<file path="config.mk">
export PLATFORM = ihp-sg13g2
export DESIGN_NAME = seg_scan_controller
export DESIGN_NICKNAME = d
export VERILOG_FILES = /design/src/rtl/seg_scan_controller.sv
export SDC_FILE = /design/constraint.sdc
export NUM_CORES = 1
export LEC_CHECK = 0
export ABC_CLOCK_PERIOD_IN_PS = 1500
export BUFFER_PORTS_ARGS = -buffer_cell sg13g2_buf_2
export CAP_MARGIN = 20
export CORE_UTILIZATION = 50
export CTS_CLUSTER_SIZE = 5
export DETAILED_ROUTE_END_ITERATION = 7
export GPL_TIMING_DRIVEN = 0
export PLACE_DENSITY = 0.87
export SLEW_MARGIN = 10
export SYNTH_ARGS = -nofsm -noshare
export SYNTH_HDL_FRONTEND = slang
export SYNTH_SLANG_ARGS = --single-unit
</file>
<file path="constraint.sdc">
create_clock -name clk -period 1.5 [get_ports clk]
set_input_delay 0.225 -clock clk [delete_from_list [all_inputs] [get_ports clk]]
set_output_delay 0.225 -clock clk [all_outputs]
set_load 0.05 [all_outputs]
</file>
<file path="src/rtl/seg_scan_controller.sv">
// Scans a 4-digit common-anode 7-segment display through one shared external decoder.
// Each digit gets a dark BLANK slot, then a lit SHOW slot. New values take effect only at frame boundaries.
module seg_scan_controller #(
  parameter int CLK_DIV      = 50000,
  parameter int BLANK_CYCLES = 16,
  parameter int CNT_W        = 16
) (
  input  logic        clk,
  input  logic        reset,
  input  logic        enable,
  input  logic [15:0] value,
  input  logic        load,
  input  logic        lz_blank,
  output logic [3:0]  bin,
  input  logic [6:0]  seven_in,
  output logic [6:0]  seg,
  output logic [3:0]  an,
  output logic        frame_done
);

  typedef enum logic [1:0] {IDLE, BLANK, SHOW} state_t;

  localparam logic [CNT_W-1:0] SHOW_LAST  = CNT_W'(CLK_DIV - 1);
  localparam logic [CNT_W-1:0] BLANK_LAST = CNT_W'(BLANK_CYCLES - 1);
  localparam bit               SHOW_ONE   = (CLK_DIV == 1);

  state_t           state;
  logic [1:0]       digit;
  logic [CNT_W-1:0] cnt;
  logic [15:0]      disp;
  logic [15:0]      pend;
  logic             pend_v;

  logic             boundary;
  logic             fd_next;
  logic [3:0]       an_show;

  // Leading-zero test: digit k is dark when it and every higher nibble are zero.
  function automatic logic suppressed(input logic [15:0] d, input logic [1:0] k,
                                      input logic lz);
    case (k)
      2'd3:    return lz && (d[15:12] == 4'h0);
      2'd2:    return lz && (d[15:8] == 8'h00);
      2'd1:    return lz && (d[15:4] == 12'h000);
      default: return 1'b0;
    endcase
  endfunction

  // bin follows the current digit during BLANK as well, so seg is valid at the first SHOW cycle.
  assign bin = disp[{digit, 2'b00} +: 4];

  assign boundary = enable && ((state == IDLE) ||
                    (state == SHOW && digit == 2'd3 && cnt == SHOW_LAST));

  // frame_done is registered, so it is raised one edge before the final SHOW cycle of digit 3.
  assign fd_next = enable && (digit == 2'd3) &&
                   ((!SHOW_ONE && state == SHOW && cnt == SHOW_LAST - CNT_W'(1)) ||
                    ( SHOW_ONE && state == BLANK && cnt == BLANK_LAST));

  assign an_show = suppressed(disp, digit, lz_blank) ? 4'b1111 : ~(4'b0001 << digit);

  always_ff @(posedge clk or posedge reset) begin
    if (reset) begin
      state      <= IDLE;
      digit      <= 2'd0;
      cnt        <= '0;
      an         <= 4'b1111;
      seg        <= 7'b1111111;
      frame_done <= 1'b0;
      disp       <= 16'h0000;
      pend       <= 16'h0000;
      pend_v     <= 1'b0;
    end else begin
      // A load in the boundary cycle bypasses the pending register.
      if (boundary) begin
        if (load) begin
          disp   <= value;
          pend   <= value;
          pend_v <= 1'b0;
        end else if (pend_v) begin
          disp   <= pend;
          pend_v <= 1'b0;
        end
      end else if (load) begin
        pend   <= value;
        pend_v <= 1'b1;
      end

      frame_done <= fd_next;

      if (!enable) begin
        state <= IDLE;
        digit <= 2'd0;
        cnt   <= '0;
        an    <= 4'b1111;
        seg   <= 7'b1111111;
      end else begin
        case (state)
          IDLE: begin
            state <= BLANK;
            digit <= 2'd0;
            cnt   <= '0;
            an    <= 4'b1111;
            seg   <= 7'b1111111;
          end
          BLANK: begin
            seg <= seven_in;
            if (cnt == BLANK_LAST) begin
              state <= SHOW;
              cnt   <= '0;
              an    <= an_show;
            end else begin
              cnt <= cnt + CNT_W'(1);
              an  <= 4'b1111;
            end
          end
          SHOW: begin
            seg <= seven_in;
            if (cnt == SHOW_LAST) begin
              state <= BLANK;
              digit <= digit + 2'd1;
              cnt   <= '0;
              an    <= 4'b1111;
            end else begin
              cnt <= cnt + CNT_W'(1);
              an  <= an_show;
            end
          end
          default: begin
            state <= IDLE;
            digit <= 2'd0;
            cnt   <= '0;
            an    <= 4'b1111;
            seg   <= 7'b1111111;
          end
        endcase
      end
    end
  end

endmodule

</file>
<file path="ihp-sg13g2_excerpts/config.mk">
# Excerpt of ihp-sg13g2/config.mk
# The design's config.mk overrides what is set with ?=.
export DONT_USE_CELLS += \
sg13g2_lgcp_1 \
sg13g2_sighold \
sg13g2_slgcp_1 \
sg13g2_dfrbp_2
export MIN_ROUTING_LAYER    ?= Metal2
export MAX_ROUTING_LAYER    ?= Metal5
</file>
<file path="ihp-sg13g2_excerpts/tech.lef">
# Excerpt of ihp-sg13g2/lef/sg13g2_tech.lef
LAYER Metal2
  TYPE ROUTING ;
  DIRECTION VERTICAL ;
  PITCH 0.48 ;
  WIDTH 0.20 ;
END Metal2
LAYER Metal3
  TYPE ROUTING ;
  DIRECTION HORIZONTAL ;
  PITCH 0.42 ;
  WIDTH 0.20 ;
END Metal3
LAYER Metal4
  TYPE ROUTING ;
  DIRECTION VERTICAL ;
  PITCH 0.48 ;
  WIDTH 0.20 ;
END Metal4
LAYER Metal5
  TYPE ROUTING ;
  DIRECTION HORIZONTAL ;
  PITCH 0.42 ;
  WIDTH 0.20 ;
END Metal5
# Excerpt of ihp-sg13g2/lef/sg13g2_stdcell.lef
SITE CoreSite
  CLASS CORE ;
  SIZE 0.48 BY 3.78 ;
END CoreSite
</file>
<file path="ihp-sg13g2_excerpts/setRC.tcl">
# Excerpt of ihp-sg13g2/setRC.tcl
# kohm/um and pF/um, for estimates until the routed wires are extracted.
set_layer_rc -layer Metal2 -resistance 2.53519E-03 -capacitance 1.69121E-04
set_layer_rc -layer Metal3 -resistance 1.54329E-03 -capacitance 1.82832E-04
set_layer_rc -layer Metal4 -resistance 6.31424E-04 -capacitance 1.66454E-04
set_layer_rc -layer Metal5 -resistance 6.84051E-04 -capacitance 8.57431E-05
set_wire_rc -signal -resistance 2.07259E-03 -capacitance 1.73072E-04
set_wire_rc -clock -resistance 2.48603E-03 -capacitance 1.44812E-04
</file>
<file path="ihp-sg13g2_excerpts/cells.lib">
/* An excerpt, not the whole library; the values are those that the flow read. It holds, for a
   selection of cell families, the type with the most instances after synthesis (run 1). It also
   covers part of the worst setup path after synthesis (run 1). Delay tables are given for some arcs
   of that path, cut to the rows and columns near its slews and loads. Of an arc's conditions, only
   those that set its delay on the path are kept. Other cells, attributes and tables are omitted. */
/* ihp-sg13g2/lib/sg13g2_stdcell_typ_1p20V_25C.lib */
library (sg13g2_stdcell_typ_1p20V_25C) {
  delay_model : table_lookup;
  capacitive_load_unit (1,pf);
  leakage_power_unit : "1pW";
  time_unit : "1ns";
  voltage_unit : "1V";
  input_threshold_pct_fall : 50;
  input_threshold_pct_rise : 50;
  nom_temperature : 25;
  nom_voltage : 1.2;
  output_threshold_pct_fall : 50;
  output_threshold_pct_rise : 50;
  slew_lower_threshold_pct_fall : 20;
  slew_lower_threshold_pct_rise : 20;
  slew_upper_threshold_pct_fall : 80;
  slew_upper_threshold_pct_rise : 80;
  operating_conditions (sg13g2_stdcell_typ_1p20V_25C) {
    process : 1;
    temperature : 25;
    voltage : 1.2;
  }
  lu_table_template (TIMING_DELAY_7x7ds1) {
    variable_1 : input_net_transition;
    variable_2 : total_output_net_capacitance;
  }
  cell (sg13g2_a21o_1) {
    area : 12.7008;
    pin (X) {
      direction : "output";
      function : "((A1*A2)+B1)";
      max_capacitance : 0.3;
      timing () {
        related_pin : "A2";
        timing_sense : positive_unate;
        timing_type : combinational;
        when : "!B1";
        cell_fall (TIMING_DELAY_7x7ds1) {
          index_1 ("0.0966, 0.174");
          index_2 ("0.001, 0.0234, 0.039");
          values ( \
            "0.131804, 0.196942, 0.23306", \
            "0.153553, 0.220067, 0.256482" \
          );
        }
      }
    }
    pin (A1) {
      direction : "input";
      capacitance : 0.00271758;
    }
    pin (A2) {
      direction : "input";
      capacitance : 0.00280734;
    }
    pin (B1) {
      direction : "input";
      capacitance : 0.00263163;
    }
  }
  cell (sg13g2_buf_8) {
    area : 23.5872;
    pin (X) {
      direction : "output";
      function : "A";
      max_capacitance : 2.4;
      timing () {
        related_pin : "A";
        timing_sense : positive_unate;
        timing_type : combinational;
        cell_fall (TIMING_DELAY_7x7ds1) {
          index_1 ("0.0186, 0.0966");
          index_2 ("0.001, 0.1872");
          values ( \
            "0.0630408, 0.128584", \
            "0.100198, 0.166951" \
          );
        }
      }
    }
    pin (A) {
      direction : "input";
      capacitance : 0.00856578;
    }
  }
  cell (sg13g2_dfrbpq_1) {
    area : 48.9888;
    cell_leakage_power : 510.516;
    pin (Q) {
      direction : "output";
      function : "IQ";
      max_capacitance : 0.3;
    }
    pin (CLK) {
      direction : "input";
      capacitance : 0.00276968;
    }
    pin (D) {
      direction : "input";
      capacitance : 0.00141962;
    }
    pin (RESET_B) {
      direction : "input";
      capacitance : 0.00508666;
    }
    ff (IQ,IQN) {
      clear : "RESET_B'";
      clocked_on : "CLK";
      next_state : "D";
    }
  }
  cell (sg13g2_mux2_1) {
    area : 18.144;
    cell_leakage_power : 246.339;
    pin (X) {
      direction : "output";
      function : "(!S*A0)+(S*A1)";
      max_capacitance : 0.3;
      timing () {
        related_pin : "S";
        timing_sense : negative_unate;
        timing_type : combinational;
        when : "(A0 * !A1)";
        cell_rise (TIMING_DELAY_7x7ds1) {
          index_1 ("0.0186, 0.0966");
          index_2 ("0.001, 0.0234");
          values ( \
            "0.115562, 0.184804", \
            "0.148863, 0.218209" \
          );
        }
      }
    }
    pin (A0) {
      direction : "input";
      capacitance : 0.00278055;
    }
    pin (A1) {
      direction : "input";
      capacitance : 0.00288461;
    }
    pin (S) {
      direction : "input";
      capacitance : 0.00505031;
    }
  }
  cell (sg13g2_nand4_1) {
    area : 10.8864;
    pin (Y) {
      direction : "output";
      function : "!(A*B*C*D)";
      max_capacitance : 0.3;
      timing () {
        related_pin : "D";
        timing_sense : negative_unate;
        timing_type : combinational;
        cell_fall (TIMING_DELAY_7x7ds1) {
          index_1 ("0.0186, 0.0966, 0.174");
          index_2 ("0.001, 0.0234");
          values ( \
            "0.0829563, 0.26089", \
            "0.108794, 0.289985", \
            "0.1265, 0.313436" \
          );
        }
      }
    }
    pin (A) {
      direction : "input";
      capacitance : 0.00287103;
    }
    pin (B) {
      direction : "input";
      capacitance : 0.00301034;
    }
    pin (C) {
      direction : "input";
      capacitance : 0.00302907;
    }
    pin (D) {
      direction : "input";
      capacitance : 0.00299934;
    }
  }
  cell (sg13g2_nor2_1) {
    area : 7.2576;
    cell_leakage_power : 82.9235;
    pin (Y) {
      direction : "output";
      function : "!(A+B)";
      max_capacitance : 0.3;
    }
    pin (A) {
      direction : "input";
      capacitance : 0.00304068;
    }
    pin (B) {
      direction : "input";
      capacitance : 0.00291906;
    }
  }
  cell (sg13g2_nor4_2) {
    area : 21.7728;
    pin (Y) {
      direction : "output";
      function : "!(A+B+C+D)";
      max_capacitance : 0.6;
      timing () {
        related_pin : "B";
        timing_sense : negative_unate;
        timing_type : combinational;
        cell_rise (TIMING_DELAY_7x7ds1) {
          index_1 ("0.0966, 0.174, 0.3294");
          index_2 ("0.001, 0.0468");
          values ( \
            "0.131772, 0.407908", \
            "0.148284, 0.429142", \
            "0.171035, 0.469407" \
          );
        }
      }
    }
    pin (A) {
      direction : "input";
      capacitance : 0.00575888;
    }
    pin (B) {
      direction : "input";
      capacitance : 0.00571716;
    }
    pin (C) {
      direction : "input";
      capacitance : 0.00567206;
    }
    pin (D) {
      direction : "input";
      capacitance : 0.00553397;
    }
  }
}
</file>
======== Word level (Yosys, flattened, before mapping) ========
Index checks and enable logic that the tools add are counted.
storage, ports and cells
  latch bits .............................. 0
  output and inout bits ................... 16
  register bits after elaboration ......... 65
  memory bits (writable) .................. 0
  memories ................................ 0
  ROM bits ................................ 0
  input bits .............................. 28
operators by class
  divide/modulo/power cells ............... 0
  bitwise logic cells ..................... 1
  equal/unequal tests ..................... 11
  mux-type cells .......................... 23
  shifts and indexed selects .............. 2
  $lt $le $gt $ge ......................... 0
  reduce and logical (&&, ||, !) cells .... 20
  multipliers ............................. 0
  $add $sub $neg .......................... 2
operators by type and width
  cell                                                               count
  16-bit two-way mux                                                 5
  16-bit == test, second input constant                              2
  16-bit one-hot mux with 2 select lines                             1
  16-bit by 1-bit adder with 16-bit output, second input constant    1
  16-bit by 4-bit == test with 1-bit output, second input constant   1
  4-bit two-way mux                                                  4
  16-bit by 5-bit indexed part select with 4-bit output              1
  7-bit two-way mux                                                  2
  12-bit logical NOT                                                 1
  2-bit two-way mux                                                  5
  1-bit logical AND                                                  9
  8-bit logical NOT                                                  1
  4-bit one-hot mux with 2 select lines                              1
  2-bit == test, second input constant                               3
  2-bit one-hot mux with 3 select lines                              1
  2-bit AND reduction                                                3
  2-bit by 1-bit == test with 1-bit output, second input constant    2
  4-bit logical NOT                                                  1
  4-bit NOT                                                          1
  2-bit one-hot mux with 2 select lines                              1
  2-bit nonzero test                                                 2
  1-bit by 2-bit left shift with 4-bit output, first input constant  1
  3-bit by 2-bit != test with 1-bit output, second input constant    1
  3-bit != test, second input constant                               1
  other kinds (7)                                                    8

======== Depth between registers and ports, before layout ========
Gate-level depths: netlist (run 1).
  depth after elaboration ................. 7
  gate-level depth with buffers ........... 8
  depth with buffers taken out ............ 5

======== Least setup slack after synthesis (run 1) ========
Ideal clock, no wire load.
  kind .................................... register to register
  start ................................... reg cnt[2]
  end ..................................... reg disp[15]
  stages on the path, launching flop included .. 8
  buffers on the path ..................... 2
  clock period less this slack ............ 1429 ps
  path slack .............................. 71 ps
  setup time .............................. 118 ps
  data required time ...................... 1382 ps
  arrival ................................. 1311 ps
  cell sequence ........................... dfrbpq_1 -> nand4_1 -> nor4_2 -> nand4_1 -> a21o_1 -> buf_8 -> buf_16 -> mux2_1
on the way
  word-level cells in the longest chain between the ends .. 5
RTL lines
  item                                  line  RTL
  start: declaration                    29    logic [CNT_W-1:0] cnt;
  start signal: assignment              113   cnt <= cnt + CNT_W'(1);
  start signal: assignment              125   cnt <= cnt + CNT_W'(1);
  16-bit == test                        53    (state == SHOW && digit == 2'd3 && cnt == SHOW_LAST));
  1-bit logical AND                     53
  1-bit logical OR                      52    assign boundary = enable && ((state == IDLE) ||
  1-bit logical AND                     52
  2-bit AND reduction (no source line)  n/a
  end signal: assignment                77    disp <= value;
  end signal: assignment                81    disp <= pend;
  end: declaration                      30    logic [15:0] disp;
Every way passes these cells.
A chain may end at the register's enable or synchronous reset.

======== Final worst setup path (run 1) ========
  start ................................... reg cnt[0]
  end ..................................... reg disp[8]
Same word-level chain as after synthesis.

======== Use of the excerpt's cells after synthesis (run 1) ========
instances and area
  cell type         count  area of all instances (µm²)
  dfrbpq_1          65     3184.3
  mux2_1            27     489.9
  nor2_1            27     196.0
  nand4_1           8      87.1
  a21o_1            2      25.4
  buf_8             1      23.6
  nor4_2            1      21.8
  other types (21)  110    1239.2
  total             241    5267.1

======== Slew, load and delay along the worst setup path after synthesis (run 1) ========
Ideal clock, no wire load.
launch
  kind .................................... register to register
  launch clock arrival .................... 0.0000 ns
arc by arc
  cell type  pins    edges       input slew (ns)  fanout  load capacitance (pF)  cell delay (ns)  arrival at the output (ns)
  dfrbpq_1   CLK->Q  rise->rise  0.0000           5       0.0177                 0.1959           0.1959
  nand4_1    D->Y    rise->fall  0.0813           3       0.0119                 0.1912           0.3871
  nor4_2     B->Y    fall->rise  0.1707           8       0.0247                 0.2926           0.6798
  nand4_1    C->Y    rise->fall  0.2690           2       0.0056                 0.1808           0.8606
  a21o_1     A2->X   fall->fall  0.1206           1       0.0084                 0.1603           1.0209
  buf_8      A->X    fall->fall  0.0441           7       0.0467                 0.0914           1.1123
  buf_16     A->X    fall->fall  0.0336           10      0.0500                 0.0790           1.1913
  mux2_1     S->X    fall->rise  0.0258           1       0.0014                 0.1199           1.3112
end of the path
  arrival ................................. 1.3112 ns
  data required time ...................... 1.3820 ns
  path slack .............................. 0.0709 ns

==> results.ini, run 1 <==
[status]
outcome = finished with violations
violations = max-fanout violations

[synth]
ys_warn_count = 1
syn_area_per_cell_sq_um = 21.9
synth_cells = 241
synth_cell_type_count = 28
synth_simple_gate_area_share = 0.150
synth_compound_area_frac = 0.0193
netlist_area_sq_mm = 0.00527
synth_nets = 269
synth_comb_area_leader = simple AND/OR/NAND/NOR gates
synth.area.mux_share = 0.145
synth_xor_area_frac = 0.0413
seq_area_frac_synth = 0.605
ys_ff_latch = 65

[clock_tree]
cts_buffers = 17
clk_latency_ps = 330
cts-htree-levels = 4
path_clk_slew_ps = 30
cts.path.max_buffers = 2
cts_root_buffer = buf_4
cts_tree = done
clock-sinks = 65

[final_layout]
fillCellCount = 454
multi_input_area_sq_mm = 0.00188
drive_above_1_share = 0.229
seq_area_sq_mm = 0.00320
final_nets = 368
layoutNonFillerInstCount = 353
n_antenna_cell = 0
syn2layout_area_growth_pct = 23.2

[global_route]
grt_pass1_vias = 2148
antenna_found_initial = 0
grt_max_degree = 17
grt_pass1_wl_microns = 14100
grt.total_usage = 0.0670
grt_remaining_overflow = 0

[die]
initial_utilization = 0.524
placeableCoreArea_sq_mm = 0.0100
dieArea_sq_mm = 0.0189
row_count = 26
die_h_microns = 138
io_pins = 44
die_w_microns = 138
taps = 0

[route]
wl_metal2_microns = 4950
drtIter0Drc = 106
post_drt_wl_per_cell_microns = 25.6
drcViolationCount = 0
route.metal3.wl_microns = 3720
via_per_inst = 6.05
dr.pass1.iters = 4
routed_wl_microns = 9050
metal4_length_microns = 312
num_vias = 2137
ant_nets = 0
highest-signal-layer = Metal5

[timing]
tns_ps = 0
clock_skew_ps = 4.59
finalCritPeriodShare = 0.975
fin_crit_ps = 1460
hold_violations = 0
tightest_slew_ps = 252
drv_fanout = 1
relSlewSlack = 0.899
fmaxAchievable_mhz = 684
setup_viol = 0
whs_ps = 27.6
drv_slew = 0

[placement]
numPortBuffers = 42
dp_cells = 299
hpwlAfterDp_microns = 6300
gp_congestion = 0.479

[pwr]
p_leak_nw = 272
ir_worst_vdd_v = 0.00804
power_density_mw_per_mm2 = 653

[job]
drv_cap = 0

[min_path]
hold_end = seg[2]
hp-class = input pin to flop
hold_path_startpoint = seven_in[2]
whs_path_depth = 2

[setup_path]
max_stage_delay_ps = 210
rr_worst_depth = 8
crit_path_top_delay_cell = dfrbpq_2
r2r_end = disp[8]
cp.required_ps = 1710
r2r-start = cnt[0]
path_class = flop to flop
path_max_fanout = 8
arrival_ps = 1670
cp-end-kind = flop
critPathLaunchType = flop
path_cells = nand4_1, nor4_2, nand4_1, a21o_1, buf_8, buf_16, buf_8, mux2_1
ff2ff_setup_slack_ps = 40

==> flip-flops by register name, indices dropped and copies added, names as in the netlist <==
signal and cells:
pend_v 1, digit 2, cnt 16, an 4, pend 16, seg 7, disp 16, state 2
frame_done 1
==> how the worst max path moves through the flow <==
| stage | startpoint | end | cells past startpoint |
|---|---|---|---|
| after floorplan | cnt[2] | disp[15] | 7 |
| after global placement | cnt[2] | disp[3] | 7 |
| after detailed placement | cnt[0] | disp[8] | 8 |
| after CTS | digit[0] | bin[1] | 4 |
| after global routing | cnt[0] | disp[8] | 8 |
| final | cnt[0] | disp[8] | 8 |
==> critical path, delay by kind of cell (launching register included) <==
family                 cells  cell delay (ps)
AND/OR/NAND/NOR            3              570
buffers and inverters      3              260
flip-flops                 1              210
AO/OA/AOI/OAI              1              160
multiplexers               1              140
==> layout make-up <==
class,instances,area share
Sequential cell,65,0.493
Inverter,17,0.0145
Timing Repair Buffer,81,0.113
Clock inverter,15,0.0126
Buffer,8,0.0176
Multi-Input combinational cell,150,0.289
Clock buffer,17,0.0604
==> logic make-up (layout without fill, tap and decap cells) <==
group,count (synthesis),in the layout
flops,65,65
xor+xnor,15,15
compound gates,10,10
simple gates,88,88
mux,37,37
buf+inv,26,138
==> layer usage <==
metal / global-route usage / vias to the layer above
Metal5: 0 / -
Metal4: 0.00244 / 8
Metal3: 0.0970 / 52
Metal2: 0.179 / 979
Metal1: - / 1098
==> cell usage after synthesis <==
master	number	area (sq um)
mux4_1	4	152
or2_1	2	18.1
inv_1	17	92.5
nor4_2	1	21.8
xor2_1	11	160
nor3_1	6	54.4
nor4_1	6	65.3
and4_1	3	43.5
mux2_2	6	120
a21oi_1	3	27.2
nand4_1	8	87.1
buf_16	1	45.4
dfrbpq_1	65	3180
buf_8	1	23.6
and3_1	1	12.7
mux2_1	27	490
nand3_1	8	72.6
nand2_1	13	94.3
or4_1	1	14.5
buf_1	7	50.8
a21o_1	2	25.4
nor2_1	27	196
a22oi_1	2	21.7
xnor2_1	4	58.1
o21ai_1	3	27.2
nand2b_1	4	36.3
and2_1	4	36.3
nor2b_1	4	36.3
==> repair_timing <==
action,4_1_cts,5_1_grt
endpoints found under the hold margin,3,2
endpoints found under the setup margin,18,18
hold buffers,3,2
resized for setup,5,10
setup buffers,4,14
pin swaps,3,4
==> power by group <==
part / switching (mW) / total, mW / internal, mW
Sequential: 0.0619 / 2.57 / 2.51
Combinational: 0.157 / 0.328 / 0.171
Clock: 0.502 / 1.33 / 0.832
Total: 0.721 / 4.24 / 3.52
==> placed cells by master (no fill, tap or decap), types with 2 or more instances in the layout <==
| cell | instances |
|---|---|
| a21o_1 | 2 |
| a21oi_1 | 3 |
| a22oi_1 | 2 |
| and2_1 | 4 |
| and4_1 | 2 |
| buf_1 | 37 |
| buf_2 | 43 |
| buf_4 | 2 |
| buf_8 | 18 |
| dfrbpq_1 | 58 |
| dfrbpq_2 | 7 |
| dlygate4sd3_1 | 5 |
| inv_1 | 31 |
| mux2_1 | 27 |
| mux2_2 | 6 |
| mux4_1 | 4 |
| nand2_1 | 13 |
| nand2b_1 | 4 |
| nand3_1 | 8 |
| nand4_1 | 8 |
| nor2_1 | 27 |
| nor2b_1 | 3 |
| nor3_1 | 6 |
| nor4_1 | 6 |
| o21ai_1 | 3 |
| or2_1 | 2 |
| xnor2_1 | 4 |
| xor2_1 | 11 |
==> stage by stage <==
stage	power, mW	setup slack [ps]	cell area (sq um)	utilization
after floorplan	2.79	70.9	5270	-
after global placement	2.88	-149	5650	0.562
after detailed placement	2.91	-420	5770	0.574
after CTS	4.24	6.37	6330	0.630
after global routing	4.37	-18.3	6490	0.646
final	4.24	37.5	6490	0.646
(Power assumes the default switching activity.)
==> inputs of run 2 (changes only) <==
--- a/config.mk
+++ b/config.mk
@@ -8,6 +8,7 @@
 export ABC_CLOCK_PERIOD_IN_PS = 1500
 export BUFFER_PORTS_ARGS = -buffer_cell sg13g2_buf_2
 export CAP_MARGIN = 20
+export CORE_ASPECT_RATIO = 1.25
 export CORE_UTILIZATION = 50
 export CTS_CLUSTER_SIZE = 5
 export DETAILED_ROUTE_END_ITERATION = 7
==> results.ini, run 2 (synthesis results as in run 1) <==
[status]
outcome = finished with violations
violations = max-fanout violations

[setup_path]
r2r-start = cnt[10]
crit_path_top_delay_cell = mux4_1
critPathLaunchType = flop
worst-path-buf-inv = 3
crit_family = buffers and inverters
cp-end-kind = output port
r2r_end = disp[5]
arrival_ps = 1210
path_cells = buf_1, buf_4, mux4_1, buf_2
cp.required_ps = 1270
path_max_fanout = 8
path_class = flop to output port
max_stage_delay_ps = 260
rr_worst_depth = 8
ff2ff_setup_slack_ps = 70

[pwr]
p_leak_nw = 270
fin_total_pwr_mw = 4.27
ir_worst_vdd_v = 0.00521
power_density_mw_per_mm2 = 655

[final_layout]
largestRegisters = cnt x16, disp x16, pend x16
final_cell_mix = 58 x dfrbpq_1, 42 x buf_2, 34 x buf_1
syn2layout_area_growth_pct = 23.9
n_antenna_cell = 0
fin_util = 0.653
final_nets = 367
drive_above_1_share = 0.230
fin_area_sq_mm = 0.00653
final_common_cell = dfrbpq_1
layoutNonFillerInstCount = 352

[timing]
fmaxAchievable_mhz = 696
whs_ps = 101
rsz0062_at_grt = yes
finalWorstSetupSlack_ps = 62.2
drv_slew = 0
relSlewSlack = 0.895
clock_skew_ps = 5.50
setup_viol = 0
tns_ps = 0
hold_violations = 0
tightest_slew_ps = 264
finalCritPeriodShare = 0.959
drv_fanout = 1
fin_crit_ps = 1440

[placement]
placed_area_sq_mm = 0.00577
gp_congestion = 0.474
numPortBuffers = 42
hpwlAfterDp_microns = 6310
place_ws_ps = -406
dp_cells = 300

[clock_tree]
path_clk_slew_ps = 30
clk_latency_ps = 330
clock-sinks = 65
cts_buffers = 17
cts-htree-levels = 4
cts_tree = done
cts_root_buffer = buf_4
cts.path.max_buffers = 2

[die]
row_count = 29
taps = 0
die_h_microns = 150
initial_utilization = 0.527
die_w_microns = 127
io_pins = 44
placeableCoreArea_sq_mm = 0.0100
dieArea_sq_mm = 0.0190

[min_path]
hold_path_startpoint = value[3]
hold_end = pend[3]
hp-class = input pin to flop
whs_path_depth = 2

[route]
dr.pass1.iters = 4
ant_nets = 0
num_vias = 2187
routed_wl_microns = 9790
drcViolationCount = 0
post_drt_wl_per_cell_microns = 27.8
drtIter0Drc = 206
via_per_inst = 6.21

[global_route]
grt_max_degree = 17
grt_remaining_overflow = 0
antenna_found_initial = 0
grt_pass1_wl_microns = 14800
grt_pass1_vias = 2159
grt.total_usage = 0.0725

[job]
drv_cap = 0

run 2: where the power goes:
part	switching, mW	internal (mW)
logic	0.158	0.181
clock network	0.523	0.833
registers	0.0648	2.51
total	0.746	3.53
run 2: how the worst max path moves through the flow:
stage / startpoint / end / cells after the start
floorplan: cnt[2] / disp[15] / 7
global placement: cnt[1] / disp[6] / 7
detailed placement: cnt[0] / disp[5] / 8
CTS: digit[0] / bin[3] / 4
global route: cnt[10] / disp[2] / 8
finish: digit[0] / bin[0] / 4
run 2: final cells by class:
| type | instances | area (sq um) |
|---|---|---|
| Buffer | 8 | 112 |
| Clock buffer | 17 | 392 |
| Clock inverter | 15 | 81.6 |
| Fill cell | 431 | 3470 |
| Inverter | 17 | 94.3 |
| Multi-Input combinational cell | 150 | 1880 |
| Sequential cell | 65 | 3200 |
| Timing Repair Buffer | 80 | 773 |
run 2: metal layers:
metal   wire length [microns]  vias to the layer above  part of all wire  global-route usage
Metal1                      -                     1097                 -                   -
Metal2                   5810                     1031              0.59               0.208
Metal3                   3670                       59              0.37              0.0964
Metal4                    311                        0             0.032            0.000504
Metal5                      0                        -                 0                   0
run 2: worst reg2reg max path, delay by kind of cell, from the launching register on:
family	cells	stage delay, ps
and+or+nand+nor	3	590
buffers and inverters	3	230
DFF	1	190
AOI/OAI and AO/OA	1	170
muxes	1	130
run 2: timing repair:
action,4_1_cts,5_1_grt
hold buffers,6,1
hold endpoints to repair,6,1
pin swaps,5,4
endpoints found under the setup margin,20,27
setup buffers,3,11
resized for setup,4,13
==> inputs of run 3 (changes only) <==
--- a/config.mk
+++ b/config.mk
@@ -9,11 +9,11 @@
 export BUFFER_PORTS_ARGS = -buffer_cell sg13g2_buf_2
 export CAP_MARGIN = 20
 export CORE_ASPECT_RATIO = 1.25
-export CORE_UTILIZATION = 50
+export CORE_UTILIZATION = 35
 export CTS_CLUSTER_SIZE = 5
 export DETAILED_ROUTE_END_ITERATION = 7
 export GPL_TIMING_DRIVEN = 0
-export PLACE_DENSITY = 0.87
+export PLACE_DENSITY = 0.67
 export SLEW_MARGIN = 10
 export SYNTH_ARGS = -nofsm -noshare
 export SYNTH_HDL_FRONTEND = slang
==> results.ini, run 3 (synthesis results as in run 1) <==
[clock_tree]
path_clk_slew_ps = 30
cts-htree-levels = 4
clock-sinks = 65
clk_latency_ps = 330
cts.path.max_buffers = 2
cts_tree = done
cts_root_buffer = buf_4
cts_buffers = 17

[setup_path]
path_class = flop to flop
cp.required_ps = 1720
cp-end-kind = flop
cp_common_cell = buf_16
crit_path_top_delay_cell = or4_1
path_max_fanout = 8
max_stage_delay_ps = 240
critPathLaunchType = flop
arrival_ps = 1650
path_cells = or4_1, nor4_2, nand4_1, a21o_1, buf_8, buf_16, buf_16, mux2_1

[global_route]
antenna_found_initial = 0
grt_max_degree = 17
grt_pass1_wl_microns = 14100
grt_pass1_vias = 2183
grt.total_usage = 0.0521
grt_remaining_overflow = 0

[final_layout]
drive_above_1_share = 0.231
fillCellCount = 847
multi_input_area_sq_mm = 0.00188
fin_area_sq_mm = 0.00652
syn2layout_area_growth_pct = 23.7
final_common_cell = dfrbpq_1
n_antenna_cell = 0
final_cell_mix = 60 x dfrbpq_1, 44 x buf_2, 31 x buf_1, 31 x inv_1
largestRegisters = cnt x16, disp x16, pend x16
final_nets = 365
layoutNonFillerInstCount = 350
seq_area_sq_mm = 0.00319

[placement]
dp_cells = 300
gp_congestion = 0.505
numPortBuffers = 42
placed_area_sq_mm = 0.00577
hpwlAfterDp_microns = 6440

[timing]
clock_skew_ps = 3.02
setup_viol = 0
relSlewSlack = 0.905
rsz0062_at_grt = yes
fin_crit_ps = 1430
drv_slew = 0
hold_violations = 0
fmaxAchievable_mhz = 698
tns_ps = 0
drv_fanout = 1
finalCritPeriodShare = 0.955
tightest_slew_ps = 239

[route]
drtIter0Drc = 95
routed_wl_microns = 9060
highest-signal-layer = Metal4
via_per_inst = 5.91
num_vias = 2069
wl_metal2_microns = 5040
ant_nets = 0
metal4_length_microns = 85
drcViolationCount = 0
route.metal3.wl_microns = 3930
dr.pass1.iters = 4
post_drt_wl_per_cell_microns = 25.9

[pwr]
ir_worst_vdd_v = 0.00499
power_density_mw_per_mm2 = 651
p_leak_nw = 540
fin_total_pwr_mw = 4.24

[job]
drv_cap = 0

[die]
taps = 0
die_w_microns = 145
placeableCoreArea_sq_mm = 0.0145
initial_utilization = 0.364
io_pins = 44
die_h_microns = 172
row_count = 35
dieArea_sq_mm = 0.0249

[status]
violations = max-fanout violations
outcome = finished with violations

[min_path]
hp-class = input pin to flop

==> run 3: cell types whose count changed in the layout (fill, tap and decap cells not counted), moves of 2 or more <==
cell      previous run  this run
buf_1               34        31
buf_2               42        44
buf_4                3         1
dfrbpq_1            58        60
dfrbpq_2             7         5
==> run 3: final timing paths <==
path | start | to | slack, ps | depth (start not counted)
max | cnt[13] | disp[5] | 70 | 8
min | value[4] | pend[4] | 100 | 2
max reg2reg | cnt[13] | disp[5] | 70 | 8
min reg2reg | cnt[0] | cnt[0] | 310 | 1
max in group asynchronous | reset | seg[0] | 510 | 6
min in group asynchronous | reset | pend[14] | 200 | 3
==> run 3: stage by stage <==
step / worst slack [ps] / hold WS (ps) / utilization
2_1_floorplan: 70.9 / 279 / -
3_3_place_gp: -163 / 301 / 0.390
3_5_place_dp: -431 / 301 / 0.399
4_1_cts: 13.3 / 1.88 / 0.439
5_1_grt: -2.66 / 74.2 / 0.450
6_report: 67.6 / 97.8 / 0.450
==> run 3: critical path: cells and delay by family, from the launching register on <==
| family | cells | cell delay, ps |
|---|---|---|
| AO/OA/AOI/OAI | 1 | 160 |
| multiplexers | 1 | 130 |
| AND/OR/NAND/NOR | 3 | 610 |
| flip-flops | 1 | 190 |
| buffers and inverters | 3 | 230 |
==> run 3: repair_timing <==
| action | CTS | global route |
|---|---|---|
| pin swaps | 5 | 5 |
| cloned | 0 | 0 |
| setup buffers | 3 | 9 |
| hold endpoints to repair | 5 | 2 |
| setup endpoints to repair | 23 | 22 |
| resized for setup | 5 | 11 |
| hold buffers | 5 | 2 |
==> run 3: cell type report <==
class | count | area share
Clock buffer | 17 | 0.0601
Clock inverter | 15 | 0.0125
Inverter | 17 | 0.0145
Sequential cell | 65 | 0.490
Multi-Input combinational cell | 150 | 0.288
Buffer | 8 | 0.0173
Timing Repair Buffer | 78 | 0.117
==> run 3: metal layers <==
layer | GRT usage | vias up
Metal3 | 0.0795 | 14
Metal4 | 0 | 0
Metal5 | 0 | -
Metal1 | - | 1095
Metal2 | 0.137 | 960
==> run 3: power breakdown <==
group          switching, mW  internal, mW
Clock                  0.506         0.833
Combinational          0.148         0.177
Sequential            0.0641          2.51
Total                  0.718          3.52
